File: config.mk
export PLATFORM = ihp-sg13g2
export DESIGN_NAME = alu_cmd_driver
export DESIGN_NICKNAME = d
export VERILOG_FILES = /design/src/rtl/alu_cmd_driver.sv
export SDC_FILE = /design/constraint.sdc
export NUM_CORES = 1
export LEC_CHECK = 0
export BUFFER_PORTS_ARGS = -buffer_cell sg13g2_buf_2
export CAP_MARGIN = 15
export CORE_MARGIN = 20
export CORE_UTILIZATION = 45
export DETAILED_ROUTE_END_ITERATION = 10
export PLACE_DENSITY = 0.67
export RECOVER_POWER = 50
export SKIP_LAST_GASP = 1
export SYNTH_ARGS = -nofsm -noshare
export SYNTH_HDL_FRONTEND = slang
export SYNTH_SLANG_ARGS = --single-unit
File: constraint.sdc
create_clock -name clk -period 1.05 [get_ports clk]
set_input_delay 0.0525 -clock clk [delete_from_list [all_inputs] [get_ports clk]]
set_output_delay 0.0525 -clock clk [all_outputs]
set_load 0.05 [all_outputs]
File: src/rtl/alu_cmd_driver.sv
// Command front-end for the 8-bit combinational ALU: buffers commands in a
// small FIFO, issues them through registered A/B/S operands, and returns
// each result with its opcode over a valid/ready result interface.
module alu_cmd_driver #(
  parameter int unsigned DEPTH = 4,
  parameter int unsigned CW    = 2
) (
  input  logic          clk,
  input  logic          rst,
  input  logic          cmd_valid,
  output logic          cmd_ready,
  input  logic [7:0]    cmd_a,
  input  logic [7:0]    cmd_b,
  input  logic [2:0]    cmd_s,
  output logic [7:0]    A,
  output logic [7:0]    B,
  output logic [2:0]    S,
  input  logic [7:0]    Yh,
  input  logic [7:0]    Yl,
  output logic          res_valid,
  input  logic          res_ready,
  output logic [15:0]   res_data,
  output logic [2:0]    res_op,
  output logic          busy,
  output logic [CW:0]   fifo_count
);

  localparam int unsigned NW = CW + 1;

  typedef struct packed {
    logic [2:0] s;
    logic [7:0] b;
    logic [7:0] a;
  } cmd_t;

  typedef enum logic [1:0] {IDLE, EXEC, HOLD} state_t;

  state_t          state;
  state_t          state_nxt;
  cmd_t            mem [DEPTH];
  cmd_t            head;
  logic [CW-1:0]   wr_ptr;
  logic [CW-1:0]   rd_ptr;
  logic            push;
  logic            pop;
  logic            capture;
  logic            not_empty;
  logic            res_valid_nxt;
  logic [NW-1:0]   count_nxt;
  logic [15:0]     res_word;

  assign push      = cmd_valid && cmd_ready;
  assign not_empty = (fifo_count != NW'(0));
  assign head      = mem[rd_ptr];

  // Only add/sub/mul produce a meaningful high byte; mask it for the rest.
  assign res_word  = (S <= 3'b010) ? {Yh, Yl} : {8'h00, Yl};

  // State register.
  always_ff @(posedge clk) begin
    if (rst) begin
      state <= IDLE;
    end else begin
      state <= state_nxt;
    end
  end

  // Next-state and per-cycle control: pop, capture, result-valid and count.
  always_comb begin
    state_nxt     = state;
    pop           = 1'b0;
    capture       = 1'b0;
    res_valid_nxt = res_valid;
    count_nxt     = fifo_count;
    case (state)
      IDLE: begin
        if (not_empty) begin
          pop       = 1'b1;
          state_nxt = EXEC;
        end
      end
      EXEC: begin
        capture       = 1'b1;
        res_valid_nxt = 1'b1;
        state_nxt     = HOLD;
      end
      HOLD: begin
        if (res_ready) begin
          res_valid_nxt = 1'b0;
          if (not_empty) begin
            pop       = 1'b1;
            state_nxt = EXEC;
          end else begin
            state_nxt = IDLE;
          end
        end
      end
      default: begin
        state_nxt = IDLE;
      end
    endcase
    case ({push, pop})
      2'b10:   count_nxt = fifo_count + NW'(1);
      2'b01:   count_nxt = fifo_count - NW'(1);
      default: count_nxt = fifo_count;
    endcase
  end

  // FIFO storage; contents need no reset because the pointers gate reads.
  always_ff @(posedge clk) begin
    if (push) begin
      mem[wr_ptr] <= cmd_t'({cmd_s, cmd_b, cmd_a});
    end
  end

  // Pointers, issued operands, captured result and status flags.
  always_ff @(posedge clk) begin
    if (rst) begin
      wr_ptr     <= '0;
      rd_ptr     <= '0;
      A          <= 8'h00;
      B          <= 8'h00;
      S          <= 3'b000;
      res_valid  <= 1'b0;
      res_data   <= 16'h0000;
      res_op     <= 3'b000;
      fifo_count <= '0;
      cmd_ready  <= 1'b1;
      busy       <= 1'b0;
    end else begin
      if (push) begin
        wr_ptr <= wr_ptr + CW'(1);
      end
      if (pop) begin
        A      <= head.a;
        B      <= head.b;
        S      <= head.s;
        rd_ptr <= rd_ptr + CW'(1);
      end
      if (capture) begin
        res_data <= res_word;
        res_op   <= S;
      end
      res_valid  <= res_valid_nxt;
      fifo_count <= count_nxt;
      // Ready follows the post-edge count, so a pop while full does not bypass.
      cmd_ready  <= (count_nxt != NW'(DEPTH));
      busy       <= (state_nxt != IDLE) || (count_nxt != NW'(0));
    end
  end

endmodule

==> impl_metrics.csv <==
group,metric,value,unit
pwr,powerDensity,1140,nW/µm²
drt,routed_via_density,5.24,
grt,grt_usage,7.06,%
finish,layout_common_cells,"tiehi (126), dfrbpq_1 (122), mux2_1 (76)",
cts,tritoncts,"done",
sta,rsz0062_at_grt,"false",
critical_path,critPathArrivalTime,1.25,ns
logic_synthesis,yosysSeqAreaShare,58.4,%
floorplan,fp.dieW,193,µm
floorplan,dieArea,37300,µm²
finish,final_common_cell,"tiehi",
grt,grt_pass1_wl,29600,µm
grt,grt_pass1_vias,4389,
finish,drive_gt1_share,22.4,%
pwr,power.total,16.3,mW
logic_synthesis,synth_area,10600,µm²
hold_path,min_delay_path_depth,4,
critical_path,cp_max_fo,8,
critical_path,start_kind,"register",
logic_synthesis,yosys.cell_types.count,35,
critical_path,ff2ff_setup_slack,0.05,ns
sta,max_freq,0.997,GHz
grt,antenna_found_initial,0,
critical_path,reg2reg_depth,5,
sta,tightest_slew,0.268,ns
floorplan,rows,39,
drt,metal2_length,11000,µm
finish,synthToLayoutAreaGrowth,35.8,%
cts,htreeDepth,5,
placed_design,portBuffers,82,
cts,cts_buffers,49,
cts,cts_sinks,126,
critical_path,r2r_end,"mem[1][8]$_DFFE_PP_",
sta,finalCritPeriodShare,95.5,%
drt,wl_per_cell,25.7,µm
logic_synthesis,synth_flop_cell,"dfrbpq_1",
critical_path,cpPeakStageDelay,0.20,ns
finish,n_fill_cell,1050,
sta,fanout_violations,1,
drt,ant_nets,0,
cts,cts_max_path_buffers,3,
critical_path,path_delay_family,"simple AND/OR/NAND/NOR gates",
pwr,cellLeakagePower,632,nW
hold_path,min_from,"cmd_valid",
grt,grt_start_max_net_pins,17,
critical_path,required,1.29,ns
drt,vias,3923,
cts,cts_root_buffer,"buf_8",
critical_path,slowest_stage,"dfrbpq_2",
grt,grt.metal3_usage,10.9,%
logic_synthesis,netlist_instances,432,
grt,metal2_usage,18.1,%
finish,diodes,0,
drt,firstDrtPassIters,4,
hold_path,hold_end,"wr_ptr[0]$_SDFFE_PP0P_",
sta,fin_ws,0.0470,ns
pwr,peakVddDrop,21.3,mV
grt,grt-busiest-layer,"Metal2",
hold_path,hp-class,"in2reg",
placed_design,place.gp.congestion,0.486,
finish,finalNetCount,787,
sta,period_needed,1.00,ns
critical_path,crit_buf_inv,1,
sta,fin_setup_tns,0,ns
drt,post-route-drc-count,0,
critical_path,path_class,"reg2reg",
drt,metal3_length,8170,µm
job,maxCapViolCount,0,
grt,overflow,0,
floorplan,nWellTaps,0,
logic_synthesis,synth_seq_cells,126,
outcome,status,"finished, violations left",
critical_path,cp-end-kind,"register",
drt,drt_iter0_drc,130,
drt,wl_metal4,95,µm
sta,fin_skew,0.00432,ns
critical_path,cp_cell_sequence,"and2_2, nand2_2, nor2_2, buf_8, mux2_1",
placed_design,dp_slack,0.0160,ns
drt,drt-total-wl,19300,µm
floorplan,core_area,22500,µm²
sta,hold_violations,0,
placed_design,hpwl,14100,µm
cts,clkTransAtPathRegs,0.03,ns
outcome,failed_checks,"max-fanout violations",
sta,slew_violations,0,
sta,relSlewSlack,89.3,%
logic_synthesis,ys_warn_count,1,
grt,use_metal4,0,%
floorplan,start_util,47.0,%
critical_path,r2r-start,"cmd_ready$_SDFF_PP1_",
floorplan,dieHeight,193,µm
cts,clkLatencyLatePin,0.37,ns
floorplan,ios,83,
sta,setup_violations,0,
logic_synthesis,syn_avg_cell_area,24.5,µm²
==> routing by layer <==
| layer | vias to the layer above | part of all wire (%) |
|---|---|---|
| Metal4 | 0 | 0.49 |
| Metal3 | 19 | 42 |
| Metal1 | 2156 | - |
| Metal5 | - | 0 |
| Metal2 | 1748 | 57 |
==> cells in the mapped netlist (2+ instances only) <==
cell	number	area (µm²)
a21oi_1	18	163
mux2_1	76	1380
nor2b_1	4	36.3
nor2_2	2	21.8
nand3_1	3	27.2
inv_1	6	32.7
nand2_2	21	229
a22oi_1	9	97.6
nand4_1	2	21.8
nand2_1	44	319
nor2_1	15	109
nor3_2	3	49.0
and2_1	2	18.1
nor3_1	5	45.4
mux4_1	19	724
or4_1	2	29.0
buf_8	10	236
dfrbpq_1	126	6170
buf_1	7	50.8
o21ai_1	6	54.4
buf_2	5	45.4
buf_4	9	131
buf_16	2	90.7
a21oi_2	19	276
xnor2_1	3	43.5
a221oi_1	2	29.0
nand2b_1	3	27.2
a21o_1	2	25.4
==> kinds of logic after synthesis <==
kind of cell,synth area share (%)
flip-flops,58.4
AND/OR/NAND/NOR,9.53
multiplexers,19.9
AO/OA/AOI/OAI,6.11
buffers and inverters,5.55
XOR/XNOR,0.412
other,0.0687
==> state kept, by name, indices dropped and copies added, names as in the netlist <==
signal      flops
mem            76
res_data       16
A               8
B               8
S               3
fifo_count      3
res_op          3
rd_ptr          2
state           2
wr_ptr          2
busy            1
cmd_ready       1
res_valid       1
==> worst max path at each step <==
stage                    startpoint                    to  slack (ns)  cells past startpoint
2_1_floorplan  cmd_ready$_SDFF_PP1_  mem[1][10]$_DFFE_PP_       0.004                      7
3_3_place_gp    state[1]$_SDFF_PP0_     B[1]$_SDFFE_PP0P_        0.02                      5
4_1_cts         state[1]$_SDFF_PP0_     B[1]$_SDFFE_PP0P_        0.02                      5
3_5_place_dp   cmd_ready$_SDFF_PP1_   mem[1][8]$_DFFE_PP_        0.02                      5
6_report       cmd_ready$_SDFF_PP1_   mem[1][8]$_DFFE_PP_        0.05                      5
5_1_grt        cmd_ready$_SDFF_PP1_   mem[1][8]$_DFFE_PP_       0.008                      5
==> power breakdown <==
| group | switching (mW) | internal (mW) | total (mW) |
|---|---|---|---|
| Combinational | 0.741 | 1.01 | 1.75 |
| Clock | 1.79 | 4.52 | 6.31 |
| Sequential | 0.359 | 7.89 | 8.25 |
==> worst min-delay path: cells and delay by family <==
kind                      cells  cell delay (ns)
buffers and inverters         1             0.08
xor gates and xnor gates      1             0.08
and+or+nand+nor               2             0.14
==> final cells by class <==
type	count	area [µm²]	area share (%)
clock buffers	50	1510	10.5
clock inverters	2	10.9	0.0759
inverters	6	32.7	0.228
multi-input cells	266	3800	26.5
flip-flops and latches	126	6180	43.1
tie cells	126	914	6.37
repair buffers	173	1900	13.2
==> stage by stage <==
| stage | hold WS [ns] | utilization [%] | area, µm² | cells |
|---|---|---|---|---|
| after floorplan | 0.139 | - | 11500 | 557 |
| after global placement | 0.220 | 54.5 | 12300 | 654 |
| after detailed placement | 0.231 | 54.5 | 12300 | 654 |
| after CTS | 0.00243 | 64.0 | 14400 | 744 |
| after global routing | 0.0172 | 63.8 | 14400 | 749 |
| final | 0.0232 | 63.8 | 14400 | 749 |
==> timing repair <==
action                     in CTS  in global routing
hold endpoints to repair      101                  0
setup buffers                   1                  5
hold buffers                   37                  0
setup endpoints to repair       2                 27
gates resized for setup         0                  5
pin swaps                       1                  1
Note: power is estimated with default switching activity, not from simulation.
